$ cat config.mk
export PLATFORM = ihp-sg13g2
export DESIGN_NAME = dbus_arbiter_flat
export DESIGN_NICKNAME = d
export VERILOG_FILES = /design/src/rtl/dbus_arbiter_if.sv /design/src/rtl/dbus_arbiter.sv /design/src/flat_wrapper.sv
export SDC_FILE = /design/constraint.sdc
export NUM_CORES = 1
export LEC_CHECK = 0
export ABC_AREA = 1
export BUFFER_PORTS_ARGS = -buffer_cell sg13g2_buf_4
export CAP_MARGIN = 20
export CORE_MARGIN = 20
export CORE_UTILIZATION = 50
export DETAILED_ROUTE_END_ITERATION = 6
export PLACE_DENSITY_LB_ADDON = 0.05
export SLEW_MARGIN = 25
export SYNTH_ARGS = -nofsm -noshare
export SYNTH_HDL_FRONTEND = slang
export SYNTH_SLANG_ARGS = --single-unit
$ cat constraint.sdc
create_clock -name clk -period 2.6 [get_ports clk]
set_input_delay 0.13 -clock clk [delete_from_list [all_inputs] [get_ports clk]]
set_output_delay 0.13 -clock clk [all_outputs]
set_load 0.03 [all_outputs]
$ cat src/rtl/dbus_arbiter_if.sv
// Shared dBUS types and the arbiter's bundled bus interface.
// Latency: n/a (type and port bundle only).
// Backpressure: n/a; the bus has no stall signal, and completion is reported by addr_ok/data_ok.
//
// Port summary (interface signals):
//   ptw_req / ptw_resp : page-table-walker request in, response out
//   lsu_req / lsu_resp : load/store unit request in, response out
//   dreq / dresp       : shared downstream dBUS request out, response in
//   grant              : one-hot owner (bit0 PTW, bit1 LSU), busy : transaction outstanding
package dbus_pkg;

  localparam logic [1:0] MSIZE1 = 2'd0;
  localparam logic [1:0] MSIZE2 = 2'd1;
  localparam logic [1:0] MSIZE4 = 2'd2;
  localparam logic [1:0] MSIZE8 = 2'd3;

  typedef struct packed {
    logic        valid;
    logic [31:0] addr;
    logic [1:0]  size;
    logic [7:0]  strobe;
    logic [63:0] data;
  } dbus_req_t;

  typedef struct packed {
    logic        addr_ok;
    logic        data_ok;
    logic [63:0] data;
  } dbus_resp_t;

endpackage

interface dbus_arbiter_if;
  import dbus_pkg::*;

  dbus_req_t  ptw_req;
  dbus_resp_t ptw_resp;
  dbus_req_t  lsu_req;
  dbus_resp_t lsu_resp;
  dbus_req_t  dreq;
  dbus_resp_t dresp;
  logic [1:0] grant;
  logic       busy;

  // Arbiter view: it is the master of the shared downstream bus.
  modport master (
    input  ptw_req, lsu_req, dresp,
    output ptw_resp, lsu_resp, dreq, grant, busy
  );

  // Environment view: requesters and the downstream memory side.
  modport slave (
    output ptw_req, lsu_req, dresp,
    input  ptw_resp, lsu_resp, dreq, grant, busy
  );

endinterface

$ cat src/rtl/dbus_arbiter.sv
// Arbitrates the PTW and LSU onto one dBUS port, PTW-priority with a bounded streak.
// Latency: dreq.valid rises one cycle after a request is sampled in IDLE; one DRAIN cycle follows data_ok.
// Backpressure: the latched request is held on dreq until data_ok; other requesters wait for the next IDLE.
//
// Ports:
//   clk     : clock, rising edge
//   reset   : asynchronous active-low reset
//   io_dbus : dbus_arbiter_if.master bundle (ptw/lsu requests and responses, dreq/dresp, grant, busy)
module dbus_arbiter
  import dbus_pkg::*;
#(
  parameter int unsigned MAX_STREAK = 4
) (
  input  logic           clk,
  input  logic           reset,
  dbus_arbiter_if.master io_dbus
);

  localparam logic [2:0] LP_MAX_STREAK = 3'(MAX_STREAK);

  localparam logic [1:0] OWN_NONE = 2'b00;
  localparam logic [1:0] OWN_PTW  = 2'b01;
  localparam logic [1:0] OWN_LSU  = 2'b10;

  typedef enum logic [1:0] {
    S_IDLE  = 2'd0,
    S_BUSY  = 2'd1,
    S_DRAIN = 2'd2
  } state_e;

  state_e     r_state,  w_state_nxt;
  logic [1:0] r_owner,  w_owner_nxt;
  logic [2:0] r_streak, w_streak_nxt;
  dbus_req_t  r_req,    w_req_nxt;
  logic       r_abort,  w_abort_nxt;

  logic w_ptw_vld;
  logic w_lsu_vld;
  logic w_owner_vld;
  logic w_pick_ptw;
  logic w_fwd;
  logic w_suppress_dok;

  assign w_ptw_vld = io_dbus.ptw_req.valid;
  assign w_lsu_vld = io_dbus.lsu_req.valid;

  // Current valid of whichever requester owns the bus; used to detect aborts.
  always_comb begin
    w_owner_vld = 1'b0;
    if (r_owner == OWN_PTW) begin
      w_owner_vld = w_ptw_vld;
    end else if (r_owner == OWN_LSU) begin
      w_owner_vld = w_lsu_vld;
    end
  end

  // PTW wins unless the LSU has already been passed over MAX_STREAK times in a row.
  assign w_pick_ptw = w_ptw_vld && !(w_lsu_vld && (r_streak == LP_MAX_STREAK));

  // ---------------------------------------------------------------------------
  // FSM state register and per-transaction context
  // ---------------------------------------------------------------------------
  always_ff @(posedge clk or negedge reset) begin
    if (!reset) begin
      r_state  <= S_IDLE;
      r_owner  <= OWN_NONE;
      r_streak <= 3'd0;
      r_req    <= '0;
      r_abort  <= 1'b0;
    end else begin
      r_state  <= w_state_nxt;
      r_owner  <= w_owner_nxt;
      r_streak <= w_streak_nxt;
      r_req    <= w_req_nxt;
      r_abort  <= w_abort_nxt;
    end
  end

  // ---------------------------------------------------------------------------
  // FSM next-state logic
  // ---------------------------------------------------------------------------
  always_comb begin
    w_state_nxt  = r_state;
    w_owner_nxt  = r_owner;
    w_streak_nxt = r_streak;
    w_req_nxt    = r_req;
    w_abort_nxt  = r_abort;

    case (r_state)
      S_IDLE: begin
        if (w_ptw_vld || w_lsu_vld) begin
          w_state_nxt = S_BUSY;
          w_abort_nxt = 1'b0;
          if (w_pick_ptw) begin
            w_owner_nxt = OWN_PTW;
            w_req_nxt   = io_dbus.ptw_req;
            // Only count PTW wins that actually made the LSU wait.
            if (!w_lsu_vld) begin
              w_streak_nxt = 3'd0;
            end else if (r_streak != LP_MAX_STREAK) begin
              w_streak_nxt = r_streak + 3'd1;
            end
          end else begin
            w_owner_nxt  = OWN_LSU;
            w_req_nxt    = io_dbus.lsu_req;
            w_streak_nxt = 3'd0;
          end
          // The latched copy is what dreq shows in BUSY, so its valid is set here.
          w_req_nxt.valid = 1'b1;
        end
      end

      S_BUSY: begin
        // Once the owner lets go, its eventual data_ok is no longer wanted.
        if (!w_owner_vld) begin
          w_abort_nxt = 1'b1;
        end
        if (io_dbus.dresp.data_ok) begin
          w_state_nxt = S_DRAIN;
        end
      end

      S_DRAIN: begin
        // One dead cycle so a requester's registered valid can fall before re-arbitration.
        w_state_nxt = S_IDLE;
        w_owner_nxt = OWN_NONE;
        w_abort_nxt = 1'b0;
      end

      default: begin
        w_state_nxt = S_IDLE;
        w_owner_nxt = OWN_NONE;
        w_abort_nxt = 1'b0;
      end
    endcase
  end

  // ---------------------------------------------------------------------------
  // Outputs: all derived from registered state, so reset clears them at once.
  // ---------------------------------------------------------------------------
  assign w_fwd          = (r_state == S_BUSY);
  assign w_suppress_dok = r_abort || !w_owner_vld;

  always_comb begin
    io_dbus.dreq  = '0;
    io_dbus.grant = OWN_NONE;
    io_dbus.busy  = 1'b0;
    if (r_state == S_BUSY) begin
      io_dbus.dreq = r_req;
      io_dbus.busy = 1'b1;
    end
    if (r_state != S_IDLE) begin
      io_dbus.grant = r_owner;
    end
  end

  // Downstream response goes to the owner only; the other side sees zeros.
  always_comb begin
    io_dbus.ptw_resp = '0;
    io_dbus.lsu_resp = '0;
    if (w_fwd && (r_owner == OWN_PTW)) begin
      io_dbus.ptw_resp = io_dbus.dresp;
      if (w_suppress_dok) begin
        io_dbus.ptw_resp.data_ok = 1'b0;
      end
    end
    if (w_fwd && (r_owner == OWN_LSU)) begin
      io_dbus.lsu_resp = io_dbus.dresp;
      if (w_suppress_dok) begin
        io_dbus.lsu_resp.data_ok = 1'b0;
      end
    end
  end

endmodule

$ cat src/flat_wrapper.sv
// flat-port wrapper written by rule: the top's interface ports become plain ports
module dbus_arbiter_flat import dbus_pkg::*;
#(
  parameter int unsigned MAX_STREAK = 4
)
  (clk, reset, io_dbus_ptw_req, io_dbus_lsu_req, io_dbus_dresp, io_dbus_ptw_resp, io_dbus_lsu_resp, io_dbus_dreq, io_dbus_grant, io_dbus_busy);
  dbus_arbiter_if io_dbus_i ();
  input  logic clk;
  input  logic reset;
  input wire logic [$bits(io_dbus_i.ptw_req)-1:0] io_dbus_ptw_req;
  input wire logic [$bits(io_dbus_i.lsu_req)-1:0] io_dbus_lsu_req;
  input wire logic [$bits(io_dbus_i.dresp)-1:0] io_dbus_dresp;
  output wire logic [$bits(io_dbus_i.ptw_resp)-1:0] io_dbus_ptw_resp;
  output wire logic [$bits(io_dbus_i.lsu_resp)-1:0] io_dbus_lsu_resp;
  output wire logic [$bits(io_dbus_i.dreq)-1:0] io_dbus_dreq;
  output wire logic [$bits(io_dbus_i.grant)-1:0] io_dbus_grant;
  output wire logic [$bits(io_dbus_i.busy)-1:0] io_dbus_busy;
  assign io_dbus_i.ptw_req = io_dbus_ptw_req;
  assign io_dbus_i.lsu_req = io_dbus_lsu_req;
  assign io_dbus_i.dresp = io_dbus_dresp;
  assign io_dbus_ptw_resp = io_dbus_i.ptw_resp;
  assign io_dbus_lsu_resp = io_dbus_i.lsu_resp;
  assign io_dbus_dreq = io_dbus_i.dreq;
  assign io_dbus_grant = io_dbus_i.grant;
  assign io_dbus_busy = io_dbus_i.busy;
  dbus_arbiter #(.MAX_STREAK(MAX_STREAK)) u_core (.clk(clk), .reset(reset), .io_dbus(io_dbus_i));
endmodule
==> results of run 1 <==
-- sequential cells by signal (all words and copies together), names as in the netlist --
register and flops:
u_core.r_owner 2, u_core.r_state 2, u_core.r_req 107, u_core.r_streak 3, u_core.r_abort 1
-- worst max-delay path, cell delays in order --
cell and delay [ns]:
dlygate4sd3_1 0.37, buf_4 0.14, nand2_1 0.09, inv_2 0.05
nand2_2 0.14, nand2_2 0.16, buf_2 0.18, buf_1 0.18
buf_1 0.22, buf_1 0.25, nand3_1 0.19, nand3_1 0.09
dlygate4sd3_1 0.41
-- cell usage in the layout (no fill, tap or decap) --
master | synthesis | layout
buf_4 | 30 | 523
nand3_1 | 219 | 219
dlygate4sd3_1 | 0 | 192
buf_1 | 41 | 154
nand2_1 | 141 | 141
nor2_1 | 136 | 136
dfrbpq_1 | 115 | 115
nor2b_1 | 108 | 108
inv_1 | 94 | 107
nand4_1 | 99 | 99
buf_8 | 20 | 33
buf_16 | 1 | 16
nor2_2 | 3 | 3
a21oi_1 | 3 | 3
o21ai_1 | 3 | 3
nand2_2 | 2 | 2
inv_2 | 1 | 1
inv_4 | 1 | 1
xor2_1 | 1 | 1
buf_2 | 10 | 1
-- through the flow --
step           power, mW  instance area (µm²)  setup slack, ns  utilization  cells
4_1_cts             12.3                25800            0.633        0.960   1857
3_5_place_dp        8.66                21100             1.02        0.785   1604
6_report            13.5                25800            0.254        0.960   1858
3_3_place_gp        8.56                21100             1.02        0.785   1604
2_1_floorplan       6.77                13700             1.52            -   1028
5_1_grt             13.7                25800            0.259        0.960   1858
-- timing repair --
action / 4_1_cts / 5_1_grt
hold buffers: 191 / 1
hold endpoints to repair: 103 / 1
resized for setup: 0 / 0
-- routing by layer --
metal / up-vias / wire, µm
Metal1: 5106 / -
Metal2: 6313 / 32700
Metal3: 1825 / 33700
Metal4: 96 / 16400
Metal5: - / 523
-- worst max-delay path by stage --
stage | endpoint | from | cells after the start | slack [ns]
3_3_place_gp | u_core.r_req[50]$_DFFE_PN0P_ | io_dbus_lsu_req[106] | 12 | 1.02
6_report | u_core.r_req[43]$_DFFE_PN0P_ | io_dbus_lsu_req[106] | 13 | 0.25
3_5_place_dp | u_core.r_req[32]$_DFFE_PN0P_ | io_dbus_ptw_req[106] | 9 | 1.02
2_1_floorplan | io_dbus_lsu_resp[10] | u_core.r_state[0]$_DFFE_PN0P_ | 7 | 1.52
5_1_grt | u_core.r_req[43]$_DFFE_PN0P_ | u_core.r_state[1]$_DFFE_PN0P_ | 8 | 0.26
4_1_cts | u_core.r_req[88]$_DFFE_PN0P_ | u_core.r_state[1]$_DFFE_PN0P_ | 9 | 0.63
-- kinds of logic (layout without fill, tap and decap cells) --
| kind of cell | count (synthesis) | count (layout) | synth area share |
|---|---|---|---|
| AOI/OAI and AO/OA | 6 | 6 | 0.00398 |
| xor gates and xnor gates | 1 | 1 | 0.00106 |
| buffers and inverters | 198 | 1028 | 0.137 |
| DFF | 115 | 115 | 0.412 |
| and+or+nand+nor | 708 | 708 | 0.446 |
-- power by group --
part	switching [mW]	internal, mW
registers	0.461	3.58
clock network	0.927	1.84
logic	3.60	3.05
-- cell type report --
type,count,area (µm²)
clock buffers,49,1500
multi-input cells,715,6180
clock inverters,13,70.8
repair buffers,870,11900
flip-flops and latches,115,5630
inverters,96,530
fillers,401,1070
==> results by group, run 1 <==
Logic synthesis
  • Post-Syn Area: 0.0137 mm²
  • Sequential fraction of the synthesis area: 0.412
  • Post-Syn Nets: between 1000 and 1500
  • Area leader, netlist: dfrbpq_1
  • Yosys cell types: 19
  • Synthesized flop and latch total: ~120
  • Synth Warn #: 1
  • Main synth FF type: dfrbpq_1
  • Top post-synthesis cells by count: nand3_1 (219), nand2_1 (141), nor2_1 (136)
  • Synth area leaders: dfrbpq_1 (41%), nand3_1 (15%), nand4_1 (7.9%), nand2_1 (7.5%), nor2_1 (7.2%)
  • Count leader, synth: nand3_1
  • Mean area per synthesized cell: roughly 13 µm²
  • Gate Count Post-Synth: slightly above 1000
  • Yosys top cell area share: 0.412

Clock tree
  • CTS Buf Count: 49
  • Clock Path Buffers: 3
  • Clock-pin slew on the worst setup and hold paths: 0.03 ns
  • H-tree depth: 5
  • Root buf cell: buf_8
  • Clock sink count: approximately 120
  • CTS tree: built
  • Clock latency on the worst-skew pair: 0.38 ns
  • Post-CTS Setup Inserts: 0

Pwr
  • Max VDD drop: approximately 9.4 mV
  • Static Leakage: between 400 and 500 nW
  • PwrDens: 522 mW/mm²

GRT
  • Metal4 usage: 0.0564
  • Remaining global-route overflow: 0
  • Vias in the first global route: between 10000 and 15000
  • GRT Total Usage: 0.230
  • Global-route wire length before repair: roughly 100000 µm
  • GRT Metal3 Usage: 0.324
  • Global route hottest layer: Metal2
  • Pin count of the biggest net entering global routing: 17
  • Initial antenna violation count: 0
  • Metal2 global-route usage: 0.577

Drt
  • Vias per cell: between 7 and 8
  • Routed WL: around 83000 µm
  • Drt first pass iters: 5
  • Iter 0 DRT Violations: around 1700
  • Final ANT Viol Nets: 0
  • DR vias: between 10000 and 15000
  • Wire length per cell: between 40 and 50 µm
  • DRC: 0

Hold path
  • Hold path endpoint: u_core.r_req[95]$_DFFE_PN0P_
  • Worst hold path type: input port to flop
  • WHS Path Cells: 3
  • Start point of the worst hold path: io_dbus_ptw_req[95]

Die
  • Initial Util: 0.510
  • Rows: between 40 and 50
  • Core box area: roughly 0.027 mm²
  • Die W: between 200 and 250 µm
  • Die area: about 0.042 mm²
  • Die height: a little over 200 µm
  • IO Count: approximately 520
  • Tap Cells: 0

STA
  • Final worst path period share: 0.902
  • Hold_ws: -0.00491 ns
  • Clock skew: ~0.009 ns
  • Unrepaired setup endpoints after global routing: no
  • Fmax: 426 MHz
  • Slew Limit Headroom: 0.852
  • Max-fanout violation count: 1
  • TNS Setup: 0 ns
  • Worst Max-Slew Pin Slew: 0.372 ns
  • Hold Fails Final Rpt: 1
  • Fin. max-slew vios: 0
  • Final setup viols: 0
  • Final min period: about 2.3 ns

Layout
  • Layout Area Growth over Synthesis: 88.3%
  • Antenna fix cells: 0
  • Proportion of layout cells with a drive suffix above 1: 0.312
  • Final nets: roughly 2100

Placement
  • Placer Congestion: roughly 0.73
  • Final HPWL DP: between 40000 and 50000 µm
  • Port Buffers: between 500 and 600

Critical path
  • Crit path required time: around 2.9 ns
  • CP Launch Type: input port
  • RR Startpoint: u_core.r_state[1]$_DFFE_PN0P_
  • Register-to-register setup slack: approximately 0.26 ns
  • Crit path DAT: roughly 2.6 ns
  • WS Path Type: input port to flop
  • Max FO, Critical Path: 8
  • R2R depth: 9
  • RR Endpoint: u_core.r_req[85]$_DFFE_PN0P_
  • CP endpoint kind: flop

Status
  • Failing checks: hold timing, fanout limit
  • Outcome: complete, but fails checks

Job
  • MaxCap Viol Count: 0
(Power assumes the default switching activity.)
==> inputs of run 2 (changes only) <==
--- a/config.mk
+++ b/config.mk
@@ -6,7 +6,7 @@
 export NUM_CORES = 1
 export LEC_CHECK = 0
 export ABC_AREA = 1
-export BUFFER_PORTS_ARGS = -buffer_cell sg13g2_buf_4
+export BUFFER_PORTS_ARGS = -buffer_cell sg13g2_buf_2
 export CAP_MARGIN = 20
 export CORE_MARGIN = 20
 export CORE_UTILIZATION = 50
==> results by group, run 2 (same netlist as run 1, synthesis figures left out) <==
Status
  • Outcome: complete, but fails checks
  • Failing checks: fanout limit

Clock tree
  • H-tree depth: 5 (unchanged)
  • Gates resized, CTS repair: 0 (unchanged)
  • Clock Path Buffers: 3 (unchanged)
  • Clock latency on the worst-skew pair: 0.37 ns (about the same)
  • Clock-pin slew on the worst setup and hold paths: 0.03 ns (about the same)
  • Root buf cell: buf_8
  • Clock sink count: 115 (unchanged)
  • CTS tree: built
  • CTS Buf Count: 49 (unchanged)
  • Post-CTS Setup Inserts: 0 (unchanged)
  • Cts hold-fix bufs: 182 (-4.7%)

Pwr
  • Static Leakage: 505 nW (+8.3%)
  • Total power draw: 12.0 mW (-11%)
  • Max VDD drop: 9.23 mV (-1.7%)
  • PwrDens: 525 mW/mm² (+0.59%)

GRT
  • GRT Total Usage: 0.177 (-0.0529)
  • Remaining global-route overflow: 0 (unchanged)
  • Initial antenna violation count: 0 (unchanged)
  • Pin count of the biggest net entering global routing: 17 (unchanged)
  • Vias in the first global route: 10600 (-11%)
  • Global-route wire length before repair: 83100 µm (-21%)

Layout
  • Multi-input logic area: 0.00618 mm² (unchanged)
  • Fillers: 909 (+130%)
  • Most common cell after layout, fill and taps aside: buf_2
  • Proportion of layout cells with a drive suffix above 1: 0.313 (+0.000809)
  • Fin util: 0.849 (-0.111)
  • Antenna fix cells: 0 (unchanged)
  • Largest Register: u_core.r_req
  • Layout Area Growth over Synthesis: 66.6%
  • Reg area: 0.00563 mm² (unchanged)
  • Number of flip-flops in the largest register: 107 (unchanged)
  • Commonest cells after routing, fill and taps aside: buf_2 (523), nand3_1 (219), dlygate4sd3_1 (184)
  • Finished Layout Cells: 1850 (-0.43%)
  • Final nets: 2121 (-0.38%)
  • Biggest regs: u_core.r_req x107, u_core.r_streak x3

Critical path
  • Register-to-register setup slack: 0.52 ns (+0.26 ns)
  • WS Path Type: flop to flop
  • Bufs and invs on worst path: 6 (-2)
  • Delay of the slowest cell on the worst path: 0.39 ns (-0.02 ns)
  • Crit path cell chain: nor2_2, buf_1, buf_1, buf_1, buf_1, buf_1, nand4_1, nand3_1, dlygate4sd3_1
  • CP Launch Type: flop
  • Max FO, Critical Path: 8 (unchanged)
  • CP endpoint kind: flop
  • Crit-path slowest cell: dlygate4sd3_1
  • Most frequent CP cell: buf_1
  • Worst path top cell family by delay: buffers and inverters
  • Crit path required time: 2.85 ns (about the same)
  • Crit path DAT: 2.33 ns (-0.26 ns)

Die
  • Die height: 205 µm (unchanged)
  • Die W: 205 µm (unchanged)
  • Tap Cells: 0 (unchanged)
  • Core box area: 0.0268 mm² (unchanged)
  • Rows: 43 (unchanged)
  • IO Count: 524 (unchanged)
  • Initial Util: 0.510 (unchanged)
  • Die area: 0.0422 mm² (unchanged)

STA
  • Fin. max-slew vios: 0 (unchanged)
  • Final setup viols: 0 (unchanged)
  • Worst Max-Slew Pin Slew: 0.280 ns (-0.0923 ns)
  • Final min period: 2.08 ns (-0.267 ns)
  • Slew Limit Headroom: 0.888 (+0.0368)
  • Hold_ws: 0.00108 ns (+0.00599 ns)
  • Max-fanout violation count: 1 (unchanged)
  • Unrepaired setup endpoints after global routing: no
  • Clock skew: 0.00942 ns (+0.000318 ns)
  • TNS Setup: 0 ns (unchanged)
  • Hold Fails Final Rpt: 0 (-1)
  • Final worst path period share: 0.800 (-0.103)
  • Fmax: 481 MHz (+13%)

Placement
  • Port Buffers: 523 (unchanged)
  • Dpl cells: 1604 (unchanged)
  • Final HPWL DP: 41800 µm (-5.4%)
  • Placer Congestion: 0.735 (+0.63%)

Drt
  • Routed WL: 58900 µm (-29%)
  • Iter 0 DRT Violations: 944 (-45%)
  • Vias per cell: 6.01 (-16%)
  • Drt first pass iters: 5 (unchanged)
  • DRC: 0 (unchanged)
  • Wire length per cell: 31.8 µm (-29%)
  • DR vias: 11100 (-17%)
  • Final ANT Viol Nets: 0 (unchanged)

Job
  • MaxCap Viol Count: 0 (unchanged)

Hold path
  • Worst hold path type: input port to flop
## run 2: per-stage QoR
stage | instance area [µm²] | setup slack [ns]
after floorplan | 13700 | 1.52
after global placement | 18200 | 1.12
after detailed placement | 18200 | 1.07
after CTS | 22800 | 0.701
after global routing | 22800 | 0.458
final | 22800 | 0.521
## run 2: final timing paths
| kind | cells past startpoint | endpoint | from |
|---|---|---|---|
| max | 9 | u_core.r_req[79]$_DFFE_PN0P_ | u_core.r_state[1]$_DFFE_PN0P_ |
| min | 3 | u_core.r_req[24]$_DFFE_PN0P_ | io_dbus_ptw_req[24] |
| max reg2reg | 9 | u_core.r_req[79]$_DFFE_PN0P_ | u_core.r_state[1]$_DFFE_PN0P_ |
| min reg2reg | 2 | u_core.r_req[55]$_DFFE_PN0P_ | u_core.r_req[55]$_DFFE_PN0P_ |
| max in group asynchronous | 5 | u_core.r_req[10]$_DFFE_PN0P_ | reset |
| min in group asynchronous | 2 | u_core.r_req[100]$_DFFE_PN0P_ | reset |
## run 2: worst min-delay path: stages
cell and delay [ns]:
buf_2 0.06, nand4_1 0.05, nand3_1 0.08
## run 2: area by class of cell
class	instances	share of cell area
clock buffers	49	0.0660
flip-flops and latches	115	0.247
clock inverters	13	0.00310
multi-input cells	715	0.271
repair buffers	862	0.389
inverters	96	0.0232
## run 2: layer usage
layer	up-vias	part of all wire	wire, µm	global-route usage
Metal5	-	0.00059	35	0
Metal4	8	0.085	5000	0.0139
Metal3	793	0.45	26300	0.271
Metal2	5213	0.47	27600	0.446
Metal1	5097	-	-	-
## run 2: report_power, final
part           internal, mW  switching (mW)
Combinational          2.50            2.96
Sequential             3.58           0.337
Clock                  1.84           0.757
==> inputs of run 3 (changes only) <==
--- a/config.mk
+++ b/config.mk
@@ -9,7 +9,7 @@
 export BUFFER_PORTS_ARGS = -buffer_cell sg13g2_buf_2
 export CAP_MARGIN = 20
 export CORE_MARGIN = 20
-export CORE_UTILIZATION = 50
+export CORE_UTILIZATION = 42
 export DETAILED_ROUTE_END_ITERATION = 6
 export PLACE_DENSITY_LB_ADDON = 0.05
 export SLEW_MARGIN = 25
==> constraint.sdc (replaced) <==
create_clock -name clk -period 1.8 [get_ports clk]
set_input_delay 0.09 -clock clk [delete_from_list [all_inputs] [get_ports clk]]
set_output_delay 0.09 -clock clk [all_outputs]
set_load 0.03 [all_outputs]
==> results by group, run 3 (same netlist as run 1, synthesis figures left out) <==
Status
  • Outcome: complete, but fails checks
  • Failing checks: fanout limit

STA
  • Fmax: 583 MHz (+21%)
  • Worst Max-Slew Pin Slew: 0.255 ns (-0.0245 ns)
  • Slew Limit Headroom: 0.898 (+0.00978)
  • Hold Fails Final Rpt: 0 (unchanged)
  • Max-fanout violation count: 1 (unchanged)
  • Final min period: 1.71 ns (-0.364 ns)
  • Fin. max-slew vios: 0 (unchanged)
  • Final setup margin: 0.0855 ns (-0.436 ns)
  • Final worst path period share: 0.952 (+0.153)
  • Final setup viols: 0 (unchanged)
  • Clock skew: 0.0134 ns (+0.00399 ns)

Placement
  • Placer Congestion: 0.716 (-2.5%)
  • Dpl ws: 0.399 ns (-0.673 ns)
  • Final HPWL DP: 43200 µm (+3.3%)
  • Dpl cells: 1621 (+1.1%)
  • Port Buffers: 523 (unchanged)

GRT
  • Initial antenna violation count: 0 (unchanged)
  • Vias in the first global route: 10300 (-2.9%)
  • Remaining global-route overflow: 0 (unchanged)
  • GRT Total Usage: 0.148 (-0.0295)
  • Global-route wire length before repair: 79800 µm (-3.9%)
  • Pin count of the biggest net entering global routing: 17 (unchanged)

Clock tree
  • Clock-pin slew on the worst setup and hold paths: 0.02 ns (about the same)
  • H-tree depth: 5 (unchanged)
  • CTS Buf Count: 49 (unchanged)
  • Clock latency on the worst-skew pair: 0.37 ns (about the same)
  • Root buf cell: buf_8
  • Clock Path Buffers: 3 (unchanged)
  • Clock sink count: 115 (unchanged)
  • Post-CTS Setup Inserts: 0 (unchanged)
  • CTS tree: built

Critical path
  • Max FO, Critical Path: 8 (unchanged)
  • RR Startpoint: u_core.r_state[1]$_DFFE_PN0P_
  • Register-to-register setup slack: 0.09 ns (-0.44 ns)
  • Crit path DAT: 1.97 ns (-0.36 ns)
  • CP endpoint kind: flop
  • Crit path required time: 2.05 ns (-0.80 ns)
  • Crit-path slowest cell: dlygate4sd3_1
  • Delay of the slowest cell on the worst path: 0.38 ns (about the same)
  • RR Endpoint: u_core.r_req[79]$_DFFE_PN0P_
  • WS Path Type: flop to flop
  • R2R depth: 8 (-1)
  • Crit path cell chain: nor2_2, buf_2, buf_1, buf_1, buf_2, nand4_1, nand3_1, dlygate4sd3_1
  • CP Launch Type: flop

Job
  • MaxCap Viol Count: 0 (unchanged)

Layout
  • Reg area: 0.00563 mm² (unchanged)
  • Most common cell after layout, fill and taps aside: buf_2
  • Fillers: 1553 (+71%)
  • Proportion of layout cells with a drive suffix above 1: 0.323 (+0.00957)
  • Antenna fix cells: 0 (unchanged)
  • Biggest regs: u_core.r_req x107, u_core.r_streak x3
  • Number of flip-flops in the largest register: 107 (unchanged)
  • Fin util: 0.729 (-0.121)
  • Finished Layout Cells: 1885 (+1.9%)
  • Layout Area Growth over Synthesis: 70.3%
  • Final nets: 2156 (+1.7%)
  • Multi-input logic area: 0.00618 mm² (unchanged)
  • Largest Register: u_core.r_req
  • Commonest cells after routing, fill and taps aside: buf_2 (548), nand3_1 (219), dlygate4sd3_1 (202)

Drt
  • Iter 0 DRT Violations: 529 (-44%)
  • DR vias: 10300 (-7.3%)
  • Vias per cell: 5.47 (-9.0%)
  • DRC: 0 (unchanged)
  • Drt first pass iters: 4 (-1)
  • Wire length per cell: 29.5 µm (-7.4%)
  • Final ANT Viol Nets: 0 (unchanged)
  • Routed WL: 55600 µm (-5.6%)

Pwr
  • Total power draw: 17.3 mW (+45%)
  • Static Leakage: 756 nW (+50%)
  • PwrDens: 743 mW/mm² (+41%)
  • Max VDD drop: 20.1 mV (+120%)

Hold path
  • WHS Path Cells: 5 (+2)
  • Start point of the worst hold path: io_dbus_ptw_req[50]
  • Worst hold path type: input port to flop
  • Hold path endpoint: u_core.r_req[50]$_DFFE_PN0P_

Die
  • Tap Cells: 0 (unchanged)
  • Initial Util: 0.428 (-0.0819)
  • IO Count: 524 (unchanged)
  • Rows: 47 (+9.3%)
  • Core box area: 0.0320 mm² (+19%)
  • Die W: 220 µm (+7.3%)
  • Die height: 220 µm (+7.3%)
  • Die area: 0.0486 mm² (+15%)
-- run 3: cell type report --
| type | count | share of cell area |
|---|---|---|
| Multi-Input combinational cell | 715 | 0.265 |
| Clock inverter | 13 | 0.00304 |
| Clock buffer | 49 | 0.0646 |
| Inverter | 96 | 0.0227 |
| Timing Repair Buffer | 897 | 0.403 |
| Sequential cell | 115 | 0.242 |
-- run 3: routing by layer --
layer,global-route usage,routed length (µm)
Metal2,0.369,28200
Metal3,0.234,25300
Metal4,0.00292,2070
Metal5,0,0
-- run 3: metrics by stage --
step | hold slack, ns | setup TNS [ns] | instance area, µm²
2_1_floorplan | 0.172 | 0 | 13700
3_3_place_gp | 0.251 | 0 | 18400
3_5_place_dp | 0.254 | 0 | 18400
4_1_cts | 0.00182 | 0 | 23300
5_1_grt | 0.00314 | -0.00493 | 23300
6_report | 0.0156 | 0 | 23300
-- run 3: critical path: cells and delay by family, from the launching register on --
family | cells | cell delay (ns)
buffers and inverters | 5 | 1.05
AND/OR/NAND/NOR | 3 | 0.38
flip-flops | 1 | 0.19
-- run 3: what timing repair did --
action | CTS | global route
hold buffers | 202 | 0
setup endpoints to repair | 0 | 61
gates resized for setup | 0 | 12
hold endpoints to repair | 107 | 0
-- run 3: power by group --
part | total (mW) | internal [mW] | switching, mW
sequential | 5.61 | 5.17 | 0.439
combinational | 7.96 | 3.86 | 4.10
clock | 3.75 | 2.65 | 1.09
total | 17.3 | 11.7 | 5.64
-- run 3: worst max-delay path by stage --
stage | start | to | slack (ns) | cells after the start
final | u_core.r_state[1]$_DFFE_PN0P_ | u_core.r_req[79]$_DFFE_PN0P_ | 0.09 | 8
after global placement | u_core.r_state[1]$_DFFE_PN0P_ | u_core.r_req[86]$_DFFE_PN0P_ | 0.46 | 7
after floorplan | u_core.r_state[0]$_DFFE_PN0P_ | io_dbus_lsu_resp[10] | 0.76 | 7
after global routing | u_core.r_state[1]$_DFFE_PN0P_ | u_core.r_req[8]$_DFFE_PN0P_ | -0.005 | 9
after detailed placement | u_core.r_state[1]$_DFFE_PN0P_ | u_core.r_req[78]$_DFFE_PN0P_ | 0.40 | 7
after CTS | u_core.r_state[1]$_DFFE_PN0P_ | u_core.r_req[78]$_DFFE_PN0P_ | 0.05 | 8
